File: src/rtl/pregrada_pkg.sv
// rtl/pregrada_pkg.sv - shared constants, state encoding and coil phase table for the barrier stepper
package pregrada_pkg;

  localparam int STEP_DELAY_DEF   = 200000;
  localparam int SWEEP_STEPS_DEF  = 200;
  localparam int DWELL_CYCLES_DEF = 25000000;

  localparam logic [1:0] ST_IDLE  = 2'd0;
  localparam logic [1:0] ST_CLOSE = 2'd1;
  localparam logic [1:0] ST_DWELL = 2'd2;
  localparam logic [1:0] ST_OPEN  = 2'd3;

  localparam logic [3:0] MOTOR_OFF = 4'b0000;

  // Unipolar two-coils-on sequence; walking down the index closes, up reopens.
  function automatic logic [3:0] phase_pattern(input logic [1:0] idx);
    case (idx)
      2'd0:    phase_pattern = 4'b1100;
      2'd1:    phase_pattern = 4'b0110;
      2'd2:    phase_pattern = 4'b0011;
      default: phase_pattern = 4'b1001;
    endcase
  endfunction

  function automatic int max_int(input int a, input int b);
    max_int = (a > b) ? a : b;
  endfunction

endpackage

File: src/rtl/step_tick.sv
// rtl/step_tick.sv - step-rate prescaler; long_count lets the owner reuse the counter as a plain timer
module step_tick #(
  parameter int STEP_DELAY = 4,
  parameter int CW         = 3
) (
  input  logic          clk,
  input  logic          rst_n,
  input  logic          clear,
  input  logic          long_count,
  output logic [CW-1:0] count,
  output logic          tick
);

  assign tick = !clear && !long_count && (count == CW'(STEP_DELAY - 1));

  always_ff @(posedge clk or negedge rst_n) begin
    if (!rst_n) begin
      count <= '0;
    end else if (clear || tick) begin
      count <= '0;
    end else begin
      count <= count + 1'b1;
    end
  end

endmodule

File: src/rtl/pregrada_stepper.sv
// rtl/pregrada_stepper.sv - barrier actuator: close/dwell/reopen sweep per reject, one reject queued
// Define PREGRADA_HOLD_EN to keep the home phase energised while idle.
module pregrada_stepper
  import pregrada_pkg::*;
#(
  parameter int STEP_DELAY   = STEP_DELAY_DEF,
  parameter int SWEEP_STEPS  = SWEEP_STEPS_DEF,
  parameter int DWELL_CYCLES = DWELL_CYCLES_DEF,
  parameter int PW           = $clog2(SWEEP_STEPS + 1)
) (
  input  logic          clk,
  input  logic          rst_n,
  input  logic          reject_req,
  output logic          busy,
  output logic          done,
  output logic          drop,
  output logic [PW-1:0] position,
  output logic [3:0]    motor_pregrada
);

  localparam int TW = max_int(1, $clog2(max_int(STEP_DELAY, DWELL_CYCLES)));

  logic [1:0]    state;
  logic [1:0]    phase_idx;
  logic          pending;
  logic [PW-1:0] step_cnt;
  logic [TW-1:0] timer;
  logic          tick;
  logic          dwell_end;
  logic          last_step;
  logic          timer_clear;

  assign dwell_end   = (state == ST_DWELL) && (timer == TW'(DWELL_CYCLES - 1));
  assign last_step   = (step_cnt == PW'(SWEEP_STEPS - 1));
  assign timer_clear = (state == ST_IDLE) || dwell_end;

  step_tick #(
    .STEP_DELAY (STEP_DELAY),
    .CW         (TW)
  ) u_step_tick (
    .clk        (clk),
    .rst_n      (rst_n),
    .clear      (timer_clear),
    .long_count (state == ST_DWELL),
    .count      (timer),
    .tick       (tick)
  );

  always_ff @(posedge clk or negedge rst_n) begin
    if (!rst_n) begin
      state          <= ST_IDLE;
      phase_idx      <= 2'd0;
      pending        <= 1'b0;
      step_cnt       <= '0;
      position       <= '0;
      busy           <= 1'b0;
      done           <= 1'b0;
      drop           <= 1'b0;
      motor_pregrada <= MOTOR_OFF;
    end else begin
      done <= 1'b0;
      drop <= 1'b0;

      // A strobe outside IDLE is queued once; a second one is discarded.
      if (reject_req && (state != ST_IDLE)) begin
        if (pending) begin
          drop <= 1'b1;
        end else begin
          pending <= 1'b1;
        end
      end

      case (state)
        ST_IDLE: begin
          step_cnt <= '0;
          if (reject_req || pending) begin
            state   <= ST_CLOSE;
            busy    <= 1'b1;
            // A fresh strobe arriving while the queued one is consumed stays queued.
            pending <= pending && reject_req;
          end
        end

        ST_CLOSE: begin
          if (tick) begin
            phase_idx      <= phase_idx - 2'd1;
            motor_pregrada <= phase_pattern(phase_idx - 2'd1);
            if (position != PW'(SWEEP_STEPS)) begin
              position <= position + 1'b1;
            end
            if (last_step) begin
              step_cnt <= '0;
              state    <= ST_DWELL;
            end else begin
              step_cnt <= step_cnt + 1'b1;
            end
          end
        end

        ST_DWELL: begin
          if (dwell_end) begin
            state <= ST_OPEN;
          end
        end

        ST_OPEN: begin
          if (tick) begin
            phase_idx      <= phase_idx + 2'd1;
            motor_pregrada <= phase_pattern(phase_idx + 2'd1);
            if (position != '0) begin
              position <= position - 1'b1;
            end
            if (last_step) begin
              step_cnt <= '0;
              state    <= ST_IDLE;
              busy     <= 1'b0;
              done     <= 1'b1;
`ifndef PREGRADA_HOLD_EN
              // Coils drop out as the barrier reaches home so IDLE never holds torque.
              motor_pregrada <= MOTOR_OFF;
`endif
            end else begin
              step_cnt <= step_cnt + 1'b1;
            end
          end
        end

        default: begin
          state <= ST_IDLE;
        end
      endcase
    end
  end

endmodule

File: config.mk
export PLATFORM = asap7
export DESIGN_NAME = pregrada_stepper
export DESIGN_NICKNAME = d
export VERILOG_FILES = /design/src/rtl/pregrada_pkg.sv /design/src/rtl/step_tick.sv /design/src/rtl/pregrada_stepper.sv
export SDC_FILE = /design/constraint.sdc
export NUM_CORES = 1
export LEC_CHECK = 0
export ABC_AREA = 1
export BUFFER_PORTS_ARGS = -buffer_cell BUFx2_ASAP7_75t_R
export CORE_ASPECT_RATIO = 0.5
export CORE_MARGIN = 2
export CORE_UTILIZATION = 35
export CORNER = TC
export DETAILED_ROUTE_END_ITERATION = 7
export GPL_TIMING_DRIVEN = 0
export PLACE_DENSITY = 0.6
export SLEW_MARGIN = 20
export SYNTH_ARGS = -nofsm -noshare
export SYNTH_HDL_FRONTEND = slang
export SYNTH_SLANG_ARGS = --single-unit
File: constraint.sdc
# times in ps, capacitances in fF
create_clock -name clk -period 370 [get_ports clk]
set_input_delay 74 -clock clk [delete_from_list [all_inputs] [get_ports clk]]
set_output_delay 74 -clock clk [all_outputs]
set_load 1 [all_outputs]
Word level (Yosys, flattened, before mapping)
Cells that the tools add are included.
{"block": "op_classes", "n_addsub": 6, "n_eq_ne": 20, "muxes": 37, "reduce_logical": 24}
{"operator": "8-bit two-way mux", "count": 6}
{"operator": "8-bit case mux with 2 select lines", "count": 2}
{"operator": "25-bit by 1-bit adder with 25-bit output (second input constant)", "count": 1}
{"operator": "25-bit by 18-bit equality test with 1-bit output (second input constant)", "count": 1}
{"operator": "25-bit equality test (second input constant)", "count": 1}
{"operator": "25-bit two-way mux", "count": 1}
{"operator": "4-bit case mux with 3 select lines", "count": 2}
{"operator": "8-bit by 1-bit adder with 8-bit output (second input constant)", "count": 2}
{"operator": "2-bit two-way mux", "count": 8}
{"operator": "4-bit two-way mux", "count": 3}
{"operator": "1-bit two-way mux", "count": 11}
{"operator": "2-bit != test (second input constant)", "count": 5}
{"operator": "2-bit equality test (second input constant)", "count": 4}
{"operator": "8-bit equality test (second input constant)", "count": 1}
{"operator": "2-bit by 1-bit != test with 1-bit output (second input constant)", "count": 4}
{"operator": "8-bit != test (second input constant)", "count": 1}
{"operator": "2-bit case mux with 4 select lines", "count": 1}
{"operator": "4-bit case mux with 2 select lines", "count": 1}
{"operator": "2-bit nonzero test", "count": 4}
{"operator": "8-bit nonzero test", "count": 1}
{"operator": "8-bit by 1-bit subtractor with 8-bit output (second input constant)", "count": 1}
{"operator": "2-bit by 1-bit equality test with 1-bit output (second input constant)", "count": 3}
{"operator": "2-bit logical NOT", "count": 3}
{"operator": "6-bit AND reduction", "count": 1}
{"operator": "other kinds (12)", "count": 19}
{"block": "totals", "reg_bits": 53, "wordCells": 97}

Depth between registers and ports, before layout
Gate-level depths: netlist of the first run.
{"block": "depth", "ltp_word": 8, "ltp_mapped": 10, "depth_no_buf": 9}

Hierarchy
A second synthesis of the first run with hierarchy kept.
{"block": "hier_totals", "cells_unflattened": 406, "hier_area_um2": 53.582}
{"module": "pregrada_stepper", "n_inst": 1, "cells_each": 207, "area_each_um2": 28.154, "seq_area_each_um2": 10.614}
{"module": "step_tick", "n_inst": 1, "cells_each": 199, "area_each_um2": 25.428, "seq_area_each_um2": 9.477}

Least setup slack after synthesis of the first run
Ideal clock, no wire load.
{"block": "synth_path", "path_type": "reg-to-reg", "startpoint": "register state[0]", "endpoint": "register position[6]", "setup_ps": 28.5, "t_arrival_ps": 272.6, "slack_ps": 68.9, "path_stages_with_launch": 9, "path_cell_list": "DFFASRHQNx1 -> NOR2x2 -> BUFx3 -> FAx1 -> NOR2x1 -> NAND2x1 -> OAI21x1 -> XOR2x2 -> OAI21x1"}
{"block": "synth_between", "elab_chain_len": 8, "elab_cells_between_ends": 17}
{"item": "start: declaration", "line": "pregrada_stepper.sv:23", "text": "logic [1:0] state;"}
{"item": "start signal: assignment", "line": "pregrada_stepper.sv:51", "text": "state <= ST_IDLE;"}
{"item": "start signal: assignment", "line": "pregrada_stepper.sv:77", "text": "state <= ST_CLOSE;"}
{"item": "start signal: assignment", "line": "pregrada_stepper.sv:93", "text": "state <= ST_DWELL;"}
{"item": "2-bit equality test", "line": "pregrada_stepper.sv:33, pregrada_stepper.sv:44"}
{"item": "1-bit logical AND", "line": "pregrada_stepper.sv:33", "text": "assign dwell_end = (state == ST_DWELL) && (timer == TW'(DWELL_CYCLES - 1));"}
{"item": "1-bit logical OR", "line": "pregrada_stepper.sv:35", "text": "assign timer_clear = (state == ST_IDLE) || dwell_end;"}
{"item": "1-bit logical NOT", "line": "step_tick.sv:14", "text": "assign tick = !clear && !long_count && (count == CW'(STEP_DELAY - 1));"}
{"item": "1-bit logical AND (2 in a row)", "line": "step_tick.sv:14"}
{"item": "2-bit by 1-bit != test with 1-bit output (no source line)"}
{"item": "5-bit AND reduction (no source line)"}
{"item": "end signal: assignment", "line": "pregrada_stepper.sv:89", "text": "position <= position + 1'b1;"}
{"item": "end signal: assignment", "line": "pregrada_stepper.sv:111", "text": "position <= position - 1'b1;"}
{"item": "end: declaration", "line": "pregrada_stepper.sv:17", "text": "output logic [PW-1:0] position,"}
Parallel ways exist; a longest one is shown, timed or not.
A chain may end at the register's enable or synchronous reset.

Worst setup path after layout of the first run
{"block": "layout_path", "startpoint": "register u_step_tick.count[0]", "endpoint": "register u_step_tick.count[21]"}
{"block": "layout_between", "elab_chain_len": 8, "elab_cells_between_ends": 10}
{"item": "start: declaration", "line": "step_tick.sv:10", "text": "output logic [CW-1:0] count,"}
{"item": "start signal: assignment", "line": "step_tick.sv:22", "text": "count <= count + 1'b1;"}
{"item": "branches (longest 7 deep; another with 25-bit by 1-bit adder with 25-bit output)"}
{"item": "25-bit two-way mux *", "line": "step_tick.sv:19", "text": "end else if (clear || tick) begin"}
Mark *: on every way between the ends.

==> results of run 1 <==
## how the worst max path moves through the flow
stage	endpoint	slack, ps
3_3_place_gp	position[6]$_DFFE_PN0P_	43
5_1_grt	u_step_tick.count[17]$_DFF_PN0_	22
3_5_place_dp	position[6]$_DFFE_PN0P_	41
2_1_floorplan	position[6]$_DFFE_PN0P_	69
6_report	u_step_tick.count[21]$_DFF_PN0_	33
4_1_cts	u_step_tick.count[17]$_DFF_PN0_	38
## cell families (layout without fill, tap and decap cells)
group / Yosys count / after routing
DFF: 53 / 53
xor gates and xnor gates: 37 / 37
AOI/OAI and AO/OA: 49 / 49
other: 1 / 53
and+or+nand+nor: 185 / 185
buffers and inverters: 61 / 88
adders and majority gates: 2 / 2
## layout make-up
class | instances | area share, %
inverters | 54 | 3.95
plain buffers | 7 | 1.51
multi-input cells | 273 | 50.9
tie cells | 53 | 3.76
flip-flops and latches | 53 | 32.6
clock buffers | 7 | 1.44
clock inverters | 1 | 0.166
well taps | 64 | 3.03
repair buffers | 19 | 2.67
## flip-flops by register name, summed over array words and instances, names as in the netlist
signal and count:
step_cnt 8, u_step_tick.count 25, phase_idx 2, busy 1, drop 1, position 8
motor_pregrada 4, state 2, pending 1, done 1
## worst max-delay path, cell delays in order (launching register included)
cell and delay [ps]:
DFFASRHQNx1 79, NOR2x2 27, NAND3x2 31, NOR2x2 28
NAND3x2 38, NAND2x2 25, INVx4 18, NAND2x2 20
BUFx12f 29, NOR2x2 12
## per-stage QoR
step	total power, mW	util, %
finish	0.210	40.5
CTS	0.212	40.3
detailed placement	0.109	39.6
global route	0.217	40.5
floorplan	0.105	-
global placement	0.109	39.6
## metal layers
layer	vias up	wire, µm
M7	-	0
M4	16	36
M5	0	18
M3	96	434
M2	1896	425
M6	0	0
M1	1322	-
## where the power goes
group | total, mW | internal [mW] | switching (mW) | leakage [nW]
logic | 0.00946 | 0.00167 | 0.00775 | 44.8
registers | 0.0974 | 0.0973 | 0.0000477 | 7.88
clock network | 0.103 | 0.0468 | 0.0566 | 1.27
## synthesized netlist by cell type, drive strengths merged
master	count	share of area, %
NOR2	63	13
INV	54	4.4
DFFASRHQN	53	37
NAND2	41	6.8
XOR2	29	8.5
AND2	24	3.9
OAI21	20	4.3
AND3	15	2.4
AO21	13	2.1
AND4	11	2.0
NAND3	11	3.7
AOI21	9	1.9
NOR3	8	2.6
XNOR2	8	2.3
BUF	7	1.7
OA21	6	1.1
OR2	4	0.64
OR3	3	0.48
OR4	3	0.56
AND5	2	0.43
AOI22	1	0.27
FA	1	0.37
MAJ	1	0.24
TIEHI	1	0.080
==> flow_metrics.tcl, run 1 <==
set metrics [dict create \
    status "finished clean" \
    dpl_cell_area_um2 60.2 \
    busiest_layer "M2" \
    vias_per_cell 6.27 \
    grt_pass1_wl_mm 1.51 \
    grt_pass1_vias 3050 \
    relSlewSlack_pct 68.0 \
    hold_violations 0 \
    antenna_cells 0 \
    use_m2_pct 9.90 \
    drt_pass1_iterations 4 \
    setup_slack_ps 33.2 \
    fin_setup_tns_ps 0 \
    place_inst 521 \
    synthSimpleGateAreaFrac_pct 36.1 \
    portBuffers 17 \
    worstSetupStartpointType "register" \
    worstSkewPairLatency_ps 61 \
    ys_warn_count 1 \
    min_period_over_period_pct 91.0 \
    whs_ps 21.6 \
    grt_use_total_pct 4.07 \
    rrSetupSlack_ps 33 \
    numClockSinks 53 \
    synth_comb_area_leader "simple AND/OR/NAND/NOR gates" \
    synthAdderAreaFrac_pct 0.611 \
    clockBufferDepth 2 \
    preCtsSetupSlack_ps 41.5 \
    layout.cells.non_filler 531 \
    final.min_clock_period_ps 337 \
    drive_gt1_share_pct 29.6 \
    nets 470 \
    cts_root_buffer "BUFx4" \
    cts_buffers 5 \
    rsz0062_at_grt "false" \
    syn_area_um2 54.9 \
    coreArea_um2 152 \
    die_w_um 21.7 \
    num_vias 3330 \
    wl_um 915 \
    arrival_ps 380 \
    final-setup-viol-count 0 \
    drc 0 \
    path_class "reg2reg" \
    initial_core_util_pct 36.1 \
    chipHeight_um 12.9 \
    syn_area_per_cell_um2 0.141 \
    grt_use_m3_pct 8.09 \
    area_growth_pct 12.4 \
    synth_compound_area_share_pct 9.62 \
    ios 18 \
    worst-path-max-fanout 10 \
    multi_input_area_um2 31.3 \
    drtAntennaViolNets 0 \
    die-area_um2 279 \
    final_cell_mix "DFFASRHQNx1 (53), TIEHIx1 (53), INVx1 (51)" \
    num_rows 32 \
    r2r-start "u_step_tick.count[0]$_DFF_PN0_" \
    yosys_register_bits 53 \
    dpl.hpwl_um 702 \
    p_leak_nw 53.9 \
    grt_max_degree 54 \
    cts_max_level 2 \
    place.gp.congestion 0.535 \
    post_cts_resized 0 \
    reg2reg_depth 9 \
    powerDensity_nw_per_um2 3410 \
    path_clk_slew_ps 31 \
    maxSlewViolCount 0 \
    grt_util_m4_pct 0.766 \
    design_area_um2 61.6 \
    irDropWorstVdd_mv 1.73 \
    drtIter0Drc 44 \
    worstReg2RegEnd "u_step_tick.count[21]$_DFF_PN0_" \
    seq_area_um2 20.1 \
    tightest_slew_ps 103 \
    cts_tree "built" \
    netlist_instances 388 \
    yosys.area_share.xor_xnor_pct 10.8 \
    worstPathRequired_ps 414 \
    end_kind "register" \
    hold_class "in2async" \
    post_drt_wl_per_cell_um 1.72 \
    fin_skew_ps 5.12 \
    fillCellCount 801 \
    postCtsSetupBuffers 0 \
    ys_types 33 \
    critPathLaunch "u_step_tick.count[0]$_DFF_PN0_" \
    clock.fmax_mhz 2970 \
    seq_area_frac_synth_pct 36.6 \
    cts_hold_buf 0 \
    overflow 0 \
    drv_cap 0 \
]
Power figures use the tool's default switching activity.
==> inputs of run 2 (changes only) <==
--- a/config.mk
+++ b/config.mk
@@ -5,7 +5,6 @@
 export SDC_FILE = /design/constraint.sdc
 export NUM_CORES = 1
 export LEC_CHECK = 0
-export ABC_AREA = 1
 export BUFFER_PORTS_ARGS = -buffer_cell BUFx2_ASAP7_75t_R
 export CORE_ASPECT_RATIO = 0.5
 export CORE_MARGIN = 2
@@ -13,8 +12,10 @@
 export CORNER = TC
 export DETAILED_ROUTE_END_ITERATION = 7
 export GPL_TIMING_DRIVEN = 0
-export PLACE_DENSITY = 0.6
+export PLACE_DENSITY = 0.61
 export SLEW_MARGIN = 20
 export SYNTH_ARGS = -nofsm -noshare
 export SYNTH_HDL_FRONTEND = slang
+export SYNTH_HIERARCHICAL = 1
+export SYNTH_MINIMUM_KEEP_SIZE = 0
 export SYNTH_SLANG_ARGS = --single-unit
==> run 2 against run 1 <==
The run now ends with setup timing unresolved. Area after synthesis decreased by 17%. Cell count is 6.0% lower. First-iteration DRC count rose to 2.8 times the previous value. Worst hold slack worse by 11 ps. Critical endpoint is now step_cnt[5]$_DFFE_PN0P_. Highest routed layer unchanged.
==> flow_metrics.tcl, run 2 <==
set metrics [dict create \
    largest_reg_flops 25 \
    worst-path-max-fanout 4 \
    portBuffers 17 \
    wl_m2_um 374 \
    nets 444 \
    hold_class "in2async" \
    clockBufferDepth 2 \
    worst_path_largest_cell_delay_ps 67 \
    synth.top_cell.area_share_pct 44.1 \
    r2r-start "u_step_tick/count[8]$_DFF_PN0_" \
    area_growth_pct 23.1 \
    drtAntennaViolNets 0 \
    end_kind "register" \
    coreArea_um2 126 \
    seq_area_frac_synth_pct 44.1 \
    numClockSinks 53 \
    place.gp.congestion 0.533 \
    drv_cap 0 \
    status "complete, but fails checks" \
    grt_use_total_pct 4.50 \
    chipHeight_um 12.1 \
    path_cells "INVx1 -> INVx1 -> AND4x1 -> AND5x1 -> AND4x1 -> AO21x2 -> INVx3 -> AND5x1 -> AND4x1 -> BUFx6f -> INVx3 -> OR3x1 -> OR3x1 -> XOR2x2 -> AND2x2" \
    grt_max_degree 54 \
    antenna_cells 0 \
    drc 0 \
    cts_tree "built" \
    ios 18 \
    cts_max_level 2 \
    rrSetupSlack_ps -49 \
    final.min_clock_period_ps 419 \
    rsz0062_at_grt "true" \
    powerDensity_nw_per_um2 5090 \
    design_area_um2 56.1 \
    ys_warn_count 33 \
    num_rows 29 \
    arrival_ps 464 \
    drtIter0Drc 121 \
    synth_common_cells "INVx1 (56), DFFASRHQNx1 (53), AND3x1 (27)" \
    dpl.hpwl_um 598 \
    routed-wl-m3_um 453 \
    cts_buffers 5 \
    worstPathRequired_ps 415 \
    grt_pass1_wl_mm 1.47 \
    post_drt_wl_per_cell_um 1.83 \
    cts_root_buffer "BUFx4" \
    synth_most_common_cell "INVx1" \
    hold_violations 0 \
    syn_area_um2 45.6 \
    ys_async_sr_fraction_pct 100 \
    worstReg2RegEnd "step_cnt[5]$_DFFE_PN0P_" \
    die-area_um2 243 \
    violations "setup timing" \
    whs_ps 10.8 \
    ys_top_cells_by_area "DFFASRHQNx1 (44%), INVx1 (5.4%), AND3x1 (5.2%)" \
    drive_gt1_share_pct 31.3 \
    overflow 0 \
    cts_hold_buf 0 \
    vias_per_cell 6.73 \
    setup_slack_ps -49.3 \
    final-setup-viol-count 39 \
    yosysTopAreaCell "DFFASRHQNx1" \
    grt_pass1_vias 3094 \
    path_clk_slew_ps 29 \
    reg2reg_depth 15 \
    drt_pass1_iterations 3 \
    worstSkewPairLatency_ps 60 \
    p_leak_nw 51.8 \
    top_register "u_step_tick/count" \
    dpl_cell_area_um2 51.2 \
    reg_top3 "u_step_tick/count (25), position (8), step_cnt (8)" \
    clock.fmax_mhz 2380 \
    wl_m4_um 68 \
    syn_area_per_cell_um2 0.138 \
    die_w_um 20.1 \
    yosys_register_bits 53 \
    initial_core_util_pct 36.3 \
    ys_types 39 \
    worstSetupStartpointType "register" \
    tightest_slew_ps 69.2 \
    num_vias 3357 \
    irDropWorstVdd_mv 1.49 \
    relSlewSlack_pct 78.4 \
    final_common_cell "INVx1" \
    path_class "reg2reg" \
    netlist_instances 330 \
    min_period_over_period_pct 113 \
    fin_skew_ps 4.29 \
    worst_path_max_delay_cell "DFFASRHQNx1" \
    synth_ff_type "DFFASRHQNx1" \
    maxSlewViolCount 0 \
    crit_top_cell "AND4x1" \
    final_cell_mix "INVx1 (54), DFFASRHQNx1 (53), TIEHIx1 (53)" \
    wl_um 912 \
]
[run 2: changes by cell type after synthesis, sizes merged, moves of 6 or more]
cell,change
AND4,+6
XOR2,-26
XNOR2,+7
AND3,+13
NAND3,-11
NOR3,-6
NAND2,-22
NOR2,-55
BUF,+7
OR3,+23
OAI21,-10
AND2,-9
OR4,+9
[run 2: how the worst max path moves through the flow]
stage                                     from  slack [ps]  depth (start not counted)                 endpoint
6_report        u_step_tick/count[8]$_DFF_PN0_         -49                         15  step_cnt[5]$_DFFE_PN0P_
5_1_grt         u_step_tick/count[8]$_DFF_PN0_         -62                         15  step_cnt[5]$_DFFE_PN0P_
4_1_cts        u_step_tick/count[10]$_DFF_PN0_         -51                         15  step_cnt[5]$_DFFE_PN0P_
3_5_place_dp              state[0]$_DFFE_PN0P_         -93                         13  step_cnt[5]$_DFFE_PN0P_
3_3_place_gp   u_step_tick/count[10]$_DFF_PN0_         -92                         15  step_cnt[5]$_DFFE_PN0P_
2_1_floorplan  u_step_tick/count[10]$_DFF_PN0_         -70                         15  step_cnt[5]$_DFFE_PN0P_
[run 2: what timing repair did]
action                                 in CTS  in global routing
pin swaps                                  13                  9
setup buffers                              28                  2
setup endpoints to repair                  45                 46
gates resized for setup                    16                  1
gates cloned                                3                  0
endpoints found under the hold margin       0                  0
[run 2: critical path, delay by kind of cell, from the launching register on]
kind,cells,cell delay (ps)
AOI/OAI and AO/OA,1,31
xor gates and xnor gates,1,34
buffers and inverters,5,63
DFF,1,67
and+or+nand+nor,8,207
[run 2: logic make-up (layout without fill, tap and decap cells)]
group | Yosys count | after routing | share of synthesized area, %
AO/OA/AOI/OAI | 36 | 36 | 9.25
XOR/XNOR | 18 | 18 | 6.40
adder cells (fa/ha/maj) | 2 | 2 | 0.736
buffers and inverters | 73 | 133 | 8.83
flip-flops | 53 | 53 | 44.1
other | 2 | 53 | 0.192
AND/OR/NAND/NOR | 146 | 146 | 30.5
[run 2: cell type report]
class / instances / area, µm²
fillers: 676 / 69.5
multi-input cells: 202 / 21.7
flip-flops and latches: 53 / 20.1
repair buffers: 52 / 5.12
inverters: 59 / 2.77
tie cells: 53 / 2.32
well taps: 58 / 1.69
plain buffers: 14 / 1.65
clock buffers: 8 / 0.729
[run 2: layer usage]
metal	track usage (%)	part of all wire [%]	vias up
M2	10.5	41	1900
M5	1.04	1.8	0
M4	1.06	7.5	24
M1	-	-	1267
M6	0	0	0
M3	9.12	50	166
M7	0	0	-
[run 2: per-stage QoR]
| stage | total power [mW] | cells | setup TNS (ps) | worst slack [ps] | utilization (%) |
|---|---|---|---|---|---|
| after global routing | 0.296 | 499 | -1577 | -62.1 | 44.7 |
| after floorplan | 0.186 | 381 | -855 | -70.4 | - |
| after detailed placement | 0.196 | 456 | -2036 | -92.9 | 40.8 |
| after CTS | 0.284 | 495 | -935 | -50.7 | 44.1 |
| after global placement | 0.196 | 456 | -1985 | -92.0 | 40.8 |
| final | 0.285 | 499 | -1081 | -49.3 | 44.7 |
[run 2: report_power, final]
group	leakage, nW	internal (mW)	total [mW]	switching (mW)
sequential	7.80	0.118	0.131	0.0131
combinational	43.2	0.0361	0.0683	0.0322
clock	0.801	0.0327	0.0863	0.0536
